## src/rtl/instr_sequencer.sv

```systemverilog
// rtl/instr_sequencer.sv - fetch/execute/memory/retire controller for the 9-bit-instruction core
module instr_sequencer #(
    parameter int PC_W  = 10,
    parameter int CNT_W = 16
) (
    input  logic             clk,
    input  logic             reset_n,
    input  logic             start,
    input  logic [PC_W-1:0]  start_pc,
    output logic             imem_req,
    output logic [PC_W-1:0]  imem_addr,
    input  logic             imem_ack,
    input  logic [8:0]       imem_rdata,
    output logic [8:0]       inst,
    output logic             exec_en,
    input  logic             branch_flag,
    input  logic             cond_branch,
    input  logic             cmp_true,
    input  logic             mem_to_reg,
    input  logic             mem_write,
    input  logic             reg_write,
    input  logic [PC_W-1:0]  target,
    output logic             dmem_req,
    input  logic             dmem_ack,
    output logic             rf_we,
    output logic [PC_W-1:0]  pc,
    output logic [CNT_W-1:0] retire_cnt,
    output logic             halted
);
    localparam logic [8:0] HALT_OP = 9'h1FE;

    typedef enum logic [2:0] {
        S_IDLE, S_FETCH, S_EXEC, S_MEM, S_RETIRE, S_HALT
    } state_t;

    state_t           state;
    logic             take_q;
    logic [PC_W-1:0]  target_q;
    logic             we_q;

    assign imem_addr = pc;

    always_ff @(posedge clk or negedge reset_n) begin
        if (!reset_n) begin
            state      <= S_IDLE;
            pc         <= '0;
            inst       <= '0;
            imem_req   <= 1'b0;
            exec_en    <= 1'b0;
            dmem_req   <= 1'b0;
            rf_we      <= 1'b0;
            retire_cnt <= '0;
            halted     <= 1'b0;
            take_q     <= 1'b0;
            target_q   <= '0;
            we_q       <= 1'b0;
        end else begin
            exec_en <= 1'b0;
            rf_we   <= 1'b0;
            case (state)
                S_IDLE, S_HALT: begin
                    if (start) begin
                        pc         <= start_pc;
                        retire_cnt <= '0;
                        imem_req   <= 1'b1;
                        halted     <= 1'b0;
                        state      <= S_FETCH;
                    end
                end
                S_FETCH: begin
                    if (imem_ack) begin
                        imem_req <= 1'b0;
                        if (imem_rdata == HALT_OP) begin
                            halted <= 1'b1;
                            state  <= S_HALT;
                        end else begin
                            inst    <= imem_rdata;
                            exec_en <= 1'b1;
                            state   <= S_EXEC;
                        end
                    end
                end
                S_EXEC: begin
                    // A jump and a taken conditional branch share the same target.
                    take_q   <= branch_flag | (cond_branch & cmp_true);
                    target_q <= target;
                    // Load+store together is treated as a store: no register write.
                    we_q     <= reg_write & ~(mem_to_reg & mem_write);
                    if (mem_to_reg || mem_write) begin
                        dmem_req <= 1'b1;
                        state    <= S_MEM;
                    end else begin
                        rf_we <= reg_write;
                        state <= S_RETIRE;
                    end
                end
                S_MEM: begin
                    if (dmem_ack) begin
                        dmem_req <= 1'b0;
                        rf_we    <= we_q;
                        state    <= S_RETIRE;
                    end
                end
                S_RETIRE: begin
                    pc <= take_q ? target_q : pc + 1'b1;
                    if (retire_cnt != '1) begin
                        retire_cnt <= retire_cnt + 1'b1;
                    end
                    imem_req <= 1'b1;
                    state    <= S_FETCH;
                end
                default: state <= S_IDLE;
            endcase
        end
    end
endmodule

```

## config.mk

```make
export PLATFORM = asap7
export DESIGN_NAME = instr_sequencer
export DESIGN_NICKNAME = d
export VERILOG_FILES = /design/src/rtl/instr_sequencer.sv
export SDC_FILE = /design/constraint.sdc
export NUM_CORES = 1
export LEC_CHECK = 0
export BUFFER_PORTS_ARGS = -buffer_cell BUFx4_ASAP7_75t_R
export CAP_MARGIN = 20
export CORE_MARGIN = 0.5
export CORE_UTILIZATION = 55
export CORNER = WC
export DETAILED_ROUTE_END_ITERATION = 10
export PLACE_DENSITY = 0.84
export SETUP_SLACK_MARGIN = 40.0
export SKIP_CTS_REPAIR_TIMING = 1
export SYNTH_ARGS = -nofsm -noshare
export SYNTH_HDL_FRONTEND = slang
export SYNTH_SLANG_ARGS = --single-unit
```

## constraint.sdc

```tcl
# times in ps, capacitances in fF
create_clock -name clk -period 690 [get_ports clk]
set_clock_uncertainty 10 [all_clocks]
set_input_delay 138 -clock clk [delete_from_list [all_inputs] [get_ports clk]]
set_output_delay 138 -clock clk [all_outputs]
set_load 10 [all_outputs]
```

==> impl_metrics.env, run 1 <==
export IMPL_status="finished clean"
export IMPL_die_y_um=10.2
export IMPL_fin_crit_ps=562
export IMPL_ys_top_cells_by_area="DFFASRHQNx1 44%, AO21x1 7.1%, INVx1 4.9%"
export IMPL_cpMostUsedCell="AND3x1"
export IMPL_cp_required_ps=743
export IMPL_cp_max_fo=17
export IMPL_yosysSeqAreaShare_pct=44.4
export IMPL_slowest_stage="DFFASRHQNx1"
export IMPL_syn_to_final_growth_pct=24.9
export IMPL_ys_warn_count=1
export IMPL_pin_count=90
export IMPL_ant_nets=0
export IMPL_p_comb_share_pct=62.0
export IMPL_postSynthAreaPerCell_um2=0.134
export IMPL_clockBufferDepth=2
export IMPL_dr_first_iter_drc_count=100
export IMPL_grt_max_degree=56
export IMPL_synth_seq_cells=55
export IMPL_start_util_pct=55.8
export IMPL_grt_util_all_layers_pct=11.0
export IMPL_cp_end_kind="flop"
export IMPL_setup_violations=0
export IMPL_critPathBufInv=1
export IMPL_maxCapViolations=0
export IMPL_netlist_area_um2=47.0
export IMPL_synthCells=350
export IMPL_die_area_um2=105
export IMPL_power_frac_seq_pct=29.4
export IMPL_m4_length_um=114
export IMPL_swShare_pct=48.7
export IMPL_worst_pin_slew_ps=211
export IMPL_cts_root_buf="BUFx2"
export IMPL_num_antenna_cells=0
export IMPL_min_path_type="input port to flop"
export IMPL_timing_slew_headroom_pct=34.2
export IMPL_remaining_drc_errors=0
export IMPL_crit_arrival_ps=615
export IMPL_num_nets_final=508
export IMPL_wl_m3_um=444
export IMPL_tritoncts="done"
export IMPL_viasPerCell=6.75
export IMPL_hold_ws_ps=66.1
export IMPL_nFillCells=467
export IMPL_rsz0062_at_grt="false"
export IMPL_p_leak_nw=620
export IMPL_critical_path_max_stage_delay_ps=165
export IMPL_h_tree_depth=2
export IMPL_placementRows=34
export IMPL_critical_path_class="flop to flop"
export IMPL_p_int_w=0.000227
export IMPL_p_clk_share_pct=8.6
export IMPL_core_area_um2=84.3
export IMPL_p_sw_w=0.000215
export IMPL_final_core_util_pct=69.7
export IMPL_clock_latency_ps=89
export IMPL_yosysTopAreaCell="DFFASRHQNx1"
export IMPL_vias=3627
export IMPL_totalWireLength_um=899
export IMPL_m2Wirelength_um=316
export IMPL_ys_types=37
export IMPL_drive_gt1_share_pct=33.7
export IMPL_grt_ovfl_total=0
export IMPL_dp_hpwl_um=686
export IMPL_fin_cells=537
export IMPL_total_power_w=0.000442
export IMPL_grt_pass1_vias=3355
export IMPL_numCtsBuffers=5
export IMPL_place_congestion=0.550
export IMPL_drtPass1Iterations=4
export IMPL_port_buffers=89
export IMPL_path_cells="INVx1, AND3x1, OA211x2, AND3x1, OA21x2"
export IMPL_grt_pass1_wl_um=1470
export IMPL_path_delay_family="simple AND/OR/NAND/NOR gates"
export IMPL_fin_setup_tns_ps=0
export IMPL_synth_top_area_share_pct=44.4
export IMPL_placed_cells=529
export IMPL_fin_crit_sh_pct=81.5
export IMPL_vdd_drop_max_mv=2.79
export IMPL_clk_pin_slew_ps=74
export IMPL_post_drt_wl_per_cell_um=1.67
export IMPL_critPathLaunchType="flop"
export IMPL_clock_sinks=55
export IMPL_finalHoldViolCount=0
export IMPL_maxSlewViolCount=0
export IMPL_fmax_ghz=1.78
export IMPL_powerDensity_nw_per_um2=7540
export IMPL_die_w_um=10.2
==> flip-flops by register name, summed over array words and instances, names as in the netlist <==
register / count
take_q: 1
target_q: 10
rf_we: 1
we_q: 1
state: 3
imem_req: 1
dmem_req: 1
imem_addr: 10
halted: 1
exec_en: 1
inst: 9
retire_cnt: 16
==> cells in the final DEF, fill, tap and decap left out, drive strengths merged, types with 12 or more instances in the layout <==
cell type and count:
BUF 98, DFFASRHQN 55, TIEHI 55, INV 54, AO21 38, OR3 21
AND2 18, AND3 17, NOR2 17, OA21 12
==> metal layers <==
layer	GRT usage, %	part of all wire, %	up-vias
M1	-	-	1348
M2	25.4	35	1963
M3	22.3	49	267
M4	3.77	13	49
M5	2.50	2.7	0
M6	0	0	0
M7	0	0	-
==> power by group through the flow <==
stage | clock (W) | combinational, W | sequential [W]
6_report | 0.0000380 | 0.000274 | 0.000130
2_1_floorplan | 0 | 0.000238 | 0.000122
3_3_place_gp | 0 | 0.000271 | 0.000132
4_1_cts | 0.0000384 | 0.000275 | 0.000130
3_5_place_dp | 0 | 0.000274 | 0.000132
5_1_grt | 0.0000402 | 0.000284 | 0.000133
==> area by class of cell <==
type / count / area, µm² / share of cell area [%]
Sequential cell: 55 / 20.8 / 35.5
Inverter: 53 / 2.32 / 3.95
Tie cell: 55 / 2.41 / 4.10
Multi-Input combinational cell: 207 / 21.1 / 36.0
Clock buffer: 7 / 0.744 / 1.27
Clock inverter: 1 / 0.0729 / 0.124
Tap cell: 68 / 1.98 / 3.38
Timing Repair Buffer: 91 / 9.23 / 15.7
==> cell usage after synthesis <==
master       instances
AND2x2              18
AND3x1              17
AND4x1               6
AND5x1               2
AO211x2              1
AO21x1              38
AO221x1              1
AO22x1               1
AO32x1               3
AOI211x1             4
AOI21x1              2
AOI22x1              1
BUFx2               30
BUFx3                1
BUFx5                1
BUFx6f               2
DFFASRHQNx1         55
INVx1               53
MAJx2                1
NAND2x1             11
NAND3x1              2
NOR2x1              17
NOR3x1               1
OA211x2             11
OA21x2              12
OA222x2              2
OAI21x1             11
OAI22x1              1
OR2x2                4
OR3x1               20
OR3x2                1
OR4x1                9
OR4x2                2
OR5x1                1
TIEHIx1              1
XNOR2x2              6
XOR2x2               1
==> through the flow <==
stage | setup slack [ps] | cell area (µm²)
after CTS | 128 | 58.7
final | 128 | 58.7
after global placement | 145 | 57.9
after floorplan | 219 | 49.4
after detailed placement | 133 | 57.9
after global routing | 104 | 58.7
==> kinds of logic after synthesis <==
kind of cell / synth area share, %
AND/OR/NAND/NOR: 21.9
adder cells (fa/ha/maj): 0.279
buffers and inverters: 10.6
flip-flops: 44.4
XOR/XNOR: 2.39
other: 0.0931
AO/OA/AOI/OAI: 20.3
==> final timing paths <==
check | slack (ps) | cells past startpoint | end | start
setup / recovery | 128 | 5 | retire_cnt[13] | state[2]
hold / removal | 66 | 2 | inst[8] | imem_rdata[8]
setup reg to reg | 128 | 5 | retire_cnt[13] | state[2]
hold reg to reg | 73 | 1 | dmem_req | dmem_req
max in group asynchronous | 547 | 1 | halted | reset_n
min in group asynchronous | 67 | 1 | imem_addr[6] | reset_n
(Power assumes the default switching activity.)
==> run 2: changes to the inputs <==
--- a/config.mk
+++ b/config.mk
@@ -5,6 +5,7 @@
 export SDC_FILE = /design/constraint.sdc
 export NUM_CORES = 1
 export LEC_CHECK = 0
+export ABC_AREA = 1
 export BUFFER_PORTS_ARGS = -buffer_cell BUFx4_ASAP7_75t_R
 export CAP_MARGIN = 20
 export CORE_MARGIN = 0.5
==> constraint.sdc (replaced) <==
# times in ps, capacitances in fF
create_clock -name clk -period 538 [get_ports clk]
set_clock_uncertainty 10 [all_clocks]
set_input_delay 107.6 -clock clk [delete_from_list [all_inputs] [get_ports clk]]
set_output_delay 107.6 -clock clk [all_outputs]
set_load 10 [all_outputs]
==> run 2 against run 1 <==
Via count increased by 0.55%. Global-route usage shrank 0.90 points. Synthesized cell count rose by 10%. Utilization increased by 0.54 points. Worst setup slack got worse by 68 ps. Design area rose by 8.6%.
==> impl_metrics.env, run 2 <==
export IMPL_post_drt_wl_per_cell_um=1.55
export IMPL_registers_top_by_ff_count="retire_cnt"
export IMPL_p_leak_nw=681
export IMPL_nFillCells=510
export IMPL_pin_count=90
export IMPL_critical_path_class="flop to flop"
export IMPL_ys_flop_type="DFFASRHQNx1"
export IMPL_drive_gt1_share_pct=29.4
export IMPL_h_tree_depth=2
export IMPL_finalHoldViolCount=0
export IMPL_worst_pin_slew_ps=204
export IMPL_port_buffers=89
export IMPL_ys_types=32
export IMPL_ys_top_cells_by_area="DFFASRHQNx1 40%, NOR2x1 8.3%, OAI21x1 8.1%"
export IMPL_start_util_pct=57.0
export IMPL_final_area_um2=63.8
export IMPL_maxSlewViolCount=0
export IMPL_syn_to_final_growth_pct=23.3
export IMPL_layout_common_cells="89 x BUFx4, 58 x INVx1, 55 x DFFASRHQNx1, 55 x TIEHIx1, 49 x NOR2x1"
export IMPL_clock_latency_ps=86
export IMPL_synth_seq_cells=55
export IMPL_maxCapViolations=0
export IMPL_r2r_slack_ps=60
export IMPL_cp_required_ps=578
export IMPL_cp_end_kind="flop"
export IMPL_remaining_drc_errors=0
export IMPL_layout_setup_ws_ps=60.2
export IMPL_clockBufferDepth=2
export IMPL_die_w_um=10.7
export IMPL_core_area_um2=90.8
export IMPL_timing_slew_headroom_pct=36.1
export IMPL_viasPerCell=6.24
export IMPL_fin_setup_tns_ps=0
export IMPL_status="finished clean"
export IMPL_dp_hpwl_um=717
export IMPL_ys_warn_count=1
export IMPL_fin_crit_sh_pct=88.8
export IMPL_fin_crit_ps=478
export IMPL_clk_pin_slew_ps=72
export IMPL_critPathLaunchType="flop"
export IMPL_placementRows=35
export IMPL_yosysSeqAreaShare_pct=40.3
export IMPL_synth_common_cells="58 x INVx1, 55 x DFFASRHQNx1, 49 x NOR2x1, 36 x OAI21x1, 28 x NAND2x1"
export IMPL_grt_max_degree=56
export IMPL_die_y_um=10.7
export IMPL_tritoncts="done"
export IMPL_clock_sinks=55
export IMPL_netlist_area_um2=51.7
export IMPL_postSynthAreaPerCell_um2=0.134
export IMPL_grt_ovfl_total=0
export IMPL_fmax_ghz=2.09
export IMPL_yosysMostFrequentCell="INVx1"
export IMPL_rsz0062_at_grt="false"
export IMPL_vdd_drop_max_mv=4.75
export IMPL_crit_arrival_ps=518
export IMPL_die_area_um2=114
export IMPL_num_antenna_cells=0
export IMPL_grt_pass1_wl_um=1510
export IMPL_largest_reg_flops=16
export IMPL_setup_violations=0
export IMPL_totalWireLength_um=907
export IMPL_num_nets_final=555
export IMPL_dr_first_iter_drc_count=82
export IMPL_grt_util_all_layers_pct=10.1
export IMPL_powerDensity_nw_per_um2=8620
export IMPL_ant_nets=0
export IMPL_mostFrequentLayoutCell="BUFx4"
export IMPL_placedInstanceArea_um2=63.3
export IMPL_drtPass1Iterations=2
export IMPL_final_core_util_pct=70.2
export IMPL_grt_pass1_vias=3510
export IMPL_place_congestion=0.524
export IMPL_yosysTopAreaCell="DFFASRHQNx1"
export IMPL_async_flop_share_pct=100
export IMPL_min_path_type="input port to flop"
export IMPL_synthCells=385
export IMPL_place_worst_setup_slack_ps=75.3
export IMPL_cts_root_buf="BUFx2"
export IMPL_synth_top_area_share_pct=40.3
export IMPL_vias=3647
export IMPL_numCtsBuffers=5
export IMPL_cp_max_fo=11
run 2: worst paths after layout:
| kind | startpoint | to | cells past startpoint |
|---|---|---|---|
| min in group asynchronous | reset_n | we_q | 1 |
| max reg2reg | state[0] | exec_en | 5 |
| min reg2reg | inst[5] | inst[5] | 1 |
| max in group asynchronous | reset_n | retire_cnt[7] | 1 |
| min | target[9] | target_q[9] | 2 |
| max | state[0] | exec_en | 5 |
run 2: worst max-delay path: stages, from the launching register on:
cell         delay, ps
DFFASRHQNx1        154
INVx1               57
AND3x1              63
OA21x2              74
NAND2x1             45
INVx3               37
run 2: per-stage QoR:
step,instances,hold WS (ps),power (W)
4_1_cts,584,36.7,0.000551
3_3_place_gp,578,73.5,0.000513
6_report,584,37.7,0.000550
3_5_place_dp,578,72.6,0.000516
2_1_floorplan,439,69.3,0.000454
5_1_grt,584,30.4,0.000567
run 2: metal layers:
layer	vias to the layer above	wire, µm	global-route usage (%)
M1	1415	-	-
M6	0	0	0
M7	-	0	0
M3	203	467	21.2
M4	57	79	2.85
M2	1972	332	23.1
M5	0	27	2.28
run 2: cells by family after synthesis:
kind of cell / Yosys count / synth area share, %
XOR/XNOR: 10 / 3.10
flip-flops: 55 / 40.3
AND/OR/NAND/NOR: 127 / 24.2
AO/OA/AOI/OAI: 102 / 22.1
other: 1 / 0.0846
buffers and inverters: 90 / 10.2
run 2: final cells by class:
| type | instances | area [µm²] | area share [%] |
|---|---|---|---|
| Sequential cell | 55 | 20.8 | 32.7 |
| Clock buffer | 6 | 0.437 | 0.686 |
| Tie cell | 55 | 2.41 | 3.77 |
| Tap cell | 70 | 2.04 | 3.20 |
| Multi-Input combinational cell | 239 | 25.6 | 40.1 |
| Inverter | 66 | 3.05 | 4.78 |
| Timing Repair Buffer | 93 | 9.42 | 14.8 |
run 2: power by group:
group	internal (W)	leakage (nW)	switching (W)
combinational	0.000118	553	0.000236
clock	0.00000894	5.66	0.0000269
sequential	0.000129	122	0.0000299
==> run 3: changes to the inputs <==
==> constraint.sdc (replaced) <==
# times in ps, capacitances in fF
create_clock -name clk -period 450 [get_ports clk]
set_clock_uncertainty 10 [all_clocks]
set_input_delay 90 -clock clk [delete_from_list [all_inputs] [get_ports clk]]
set_output_delay 90 -clock clk [all_outputs]
set_load 10 [all_outputs]
==> run 3 against run 2 <==
Combinational power is 34% higher. Design area is 10% higher. Flip-flop and latch count stayed put. Sequential share of layout area is 3.0 points lower. First-iteration DRC count is 32% lower. Worst setup slack worse by 24 ps. Critical path type is now flop to output port.
==> impl_metrics.env, run 3 (synthesized netlist as in run 2, its figures left out) <==
export IMPL_status="finished clean"
export IMPL_worst_pin_slew_ps=215
export IMPL_ant_nets=0
export IMPL_p_clk_share_pct=7.8
export IMPL_critical_path_class="flop to output port"
export IMPL_die_w_um=10.7
export IMPL_place_congestion=0.529
export IMPL_hold_ws_ps=16.7
export IMPL_remaining_drc_errors=0
export IMPL_num_antenna_cells=0
export IMPL_grt_ovfl_total=0
export IMPL_dp_hpwl_um=743
export IMPL_registers_top_by_ff_count="retire_cnt"
export IMPL_largest_reg_flops=16
export IMPL_core_area_um2=90.8
export IMPL_num_nets_final=616
export IMPL_fin_crit_ps=413
export IMPL_drive_gt1_share_pct=40.9
export IMPL_fin_setup_tns_ps=0
export IMPL_p_comb_share_pct=66.5
export IMPL_grt_util_all_layers_pct=10.6
export IMPL_critPathLaunchType="flop"
export IMPL_fin_crit_sh_pct=91.9
export IMPL_numCtsBuffers=5
export IMPL_timing_slew_headroom_pct=32.8
export IMPL_crit_arrival_ps=313
export IMPL_dr_first_iter_drc_count=56
export IMPL_tritoncts="done"
export IMPL_pin_count=90
export IMPL_final_area_um2=70.3
export IMPL_cp_required_ps=350
export IMPL_m4_length_um=88
export IMPL_p_sw_w=0.000368
export IMPL_vias=3972
export IMPL_clockBufferDepth=2
export IMPL_power_frac_seq_pct=25.7
export IMPL_port_buffers=89
export IMPL_placedInstanceArea_um2=64.5
export IMPL_grt_max_degree=56
export IMPL_min_path_type="input port to flop"
export IMPL_h_tree_depth=2
export IMPL_mostFrequentLayoutCell="BUFx4"
export IMPL_cp_max_fo=4
export IMPL_layout_common_cells="61 x BUFx4, 55 x DFFASRHQNx1, 55 x TIEHIx1, 53 x BUFx2, 46 x NOR2x1"
export IMPL_p_int_w=0.000348
export IMPL_die_area_um2=114
export IMPL_finalHoldViolCount=0
export IMPL_fmax_ghz=2.42
export IMPL_start_util_pct=57.0
export IMPL_maxSlewViolCount=0
export IMPL_clk_pin_slew_ps=77
export IMPL_top_layer_used="M5"
export IMPL_drtPass1Iterations=3
export IMPL_clock_latency_ps=89
export IMPL_maxCapViolations=0
export IMPL_setup_violations=0
export IMPL_post_drt_wl_per_cell_um=1.58
export IMPL_vdd_drop_max_mv=5.15
export IMPL_wl_m3_um=530
export IMPL_grt_pass1_vias=3612
export IMPL_placementRows=35
export IMPL_m2Wirelength_um=371
export IMPL_totalWireLength_um=1020
export IMPL_p_leak_nw=831
export IMPL_viasPerCell=6.14
export IMPL_swShare_pct=51.4
export IMPL_grt_pass1_wl_um=1570
export IMPL_cp_end_kind="output port"
export IMPL_syn_to_final_growth_pct=36.0
export IMPL_cts_root_buf="BUFx2"
export IMPL_clock_sinks=55
export IMPL_die_y_um=10.7
export IMPL_rsz0062_at_grt="true"
export IMPL_powerDensity_nw_per_um2=10200
==> run 3: cell count changes in the layout (fill, tap and decap cells not counted), moves of 3 or more <==
cell and change:
NAND2x2 +4, BUFx4 -28, BUFx2 +44, NAND2x1 -4, BUFx6f +11, INVx1 -14, BUFx3 +16, BUFx4f +19
NOR2x1 -3, NOR2x2 +3, INVx2 +12
==> run 3: path summary, 6_finish.rpt <==
check                              start        endpoint  slack [ps]  cells past startpoint
setup / recovery            imem_addr[0]           pc[0]          37                      2
hold / removal                 target[7]     target_q[7]          17                      2
setup reg to reg           retire_cnt[4]  retire_cnt[13]          41                      7
hold reg to reg                  inst[7]         inst[7]          70                      1
max in group asynchronous        reset_n         inst[1]         347                      1
min in group asynchronous        reset_n        dmem_req          18                      1
==> run 3: cell type report <==
class	count	area, µm²
clock buffer	8	0.787
fill	469	20.5
inverter	66	3.28
multi-input combinational	239	26.1
sequential	55	20.8
tap	70	2.04
tie	55	2.41
timing repair buffer	154	14.9
==> run 3: layer usage <==
layer | global-route usage [%] | up-vias
M4 | 2.60 | 52
M3 | 21.8 | 233
M1 | - | 1539
M6 | 0 | 0
M7 | 0 | -
M5 | 2.47 | 0
M2 | 24.8 | 2148
==> run 3: power groups by stage <==
stage                     combinational [W]   clock, W  sequential (W)
after floorplan                    0.000357          0        0.000186
after global placement             0.000429          0        0.000191
after detailed placement           0.000434          0        0.000190
after CTS                          0.000435  0.0000565        0.000188
after global routing               0.000492  0.0000596        0.000187
final                              0.000477  0.0000563        0.000184
==> run 3: worst max-delay path, stage by stage, from the launching register on <==
cell         delay (ps)
DFFASRHQNx1         141
INVx2                39
BUFx6f               43
==> run 3: through the flow <==
stage                     cells  total power [W]  setup slack (ps)  util [%]
after floorplan             439         0.000543              24.0         -
after global placement      592         0.000620              40.4      71.0
after detailed placement    592         0.000625              31.9      71.0
after CTS                   600         0.000679              6.02      71.9
after global routing        647         0.000738              26.4      77.4
final                       647         0.000717              36.6      77.4
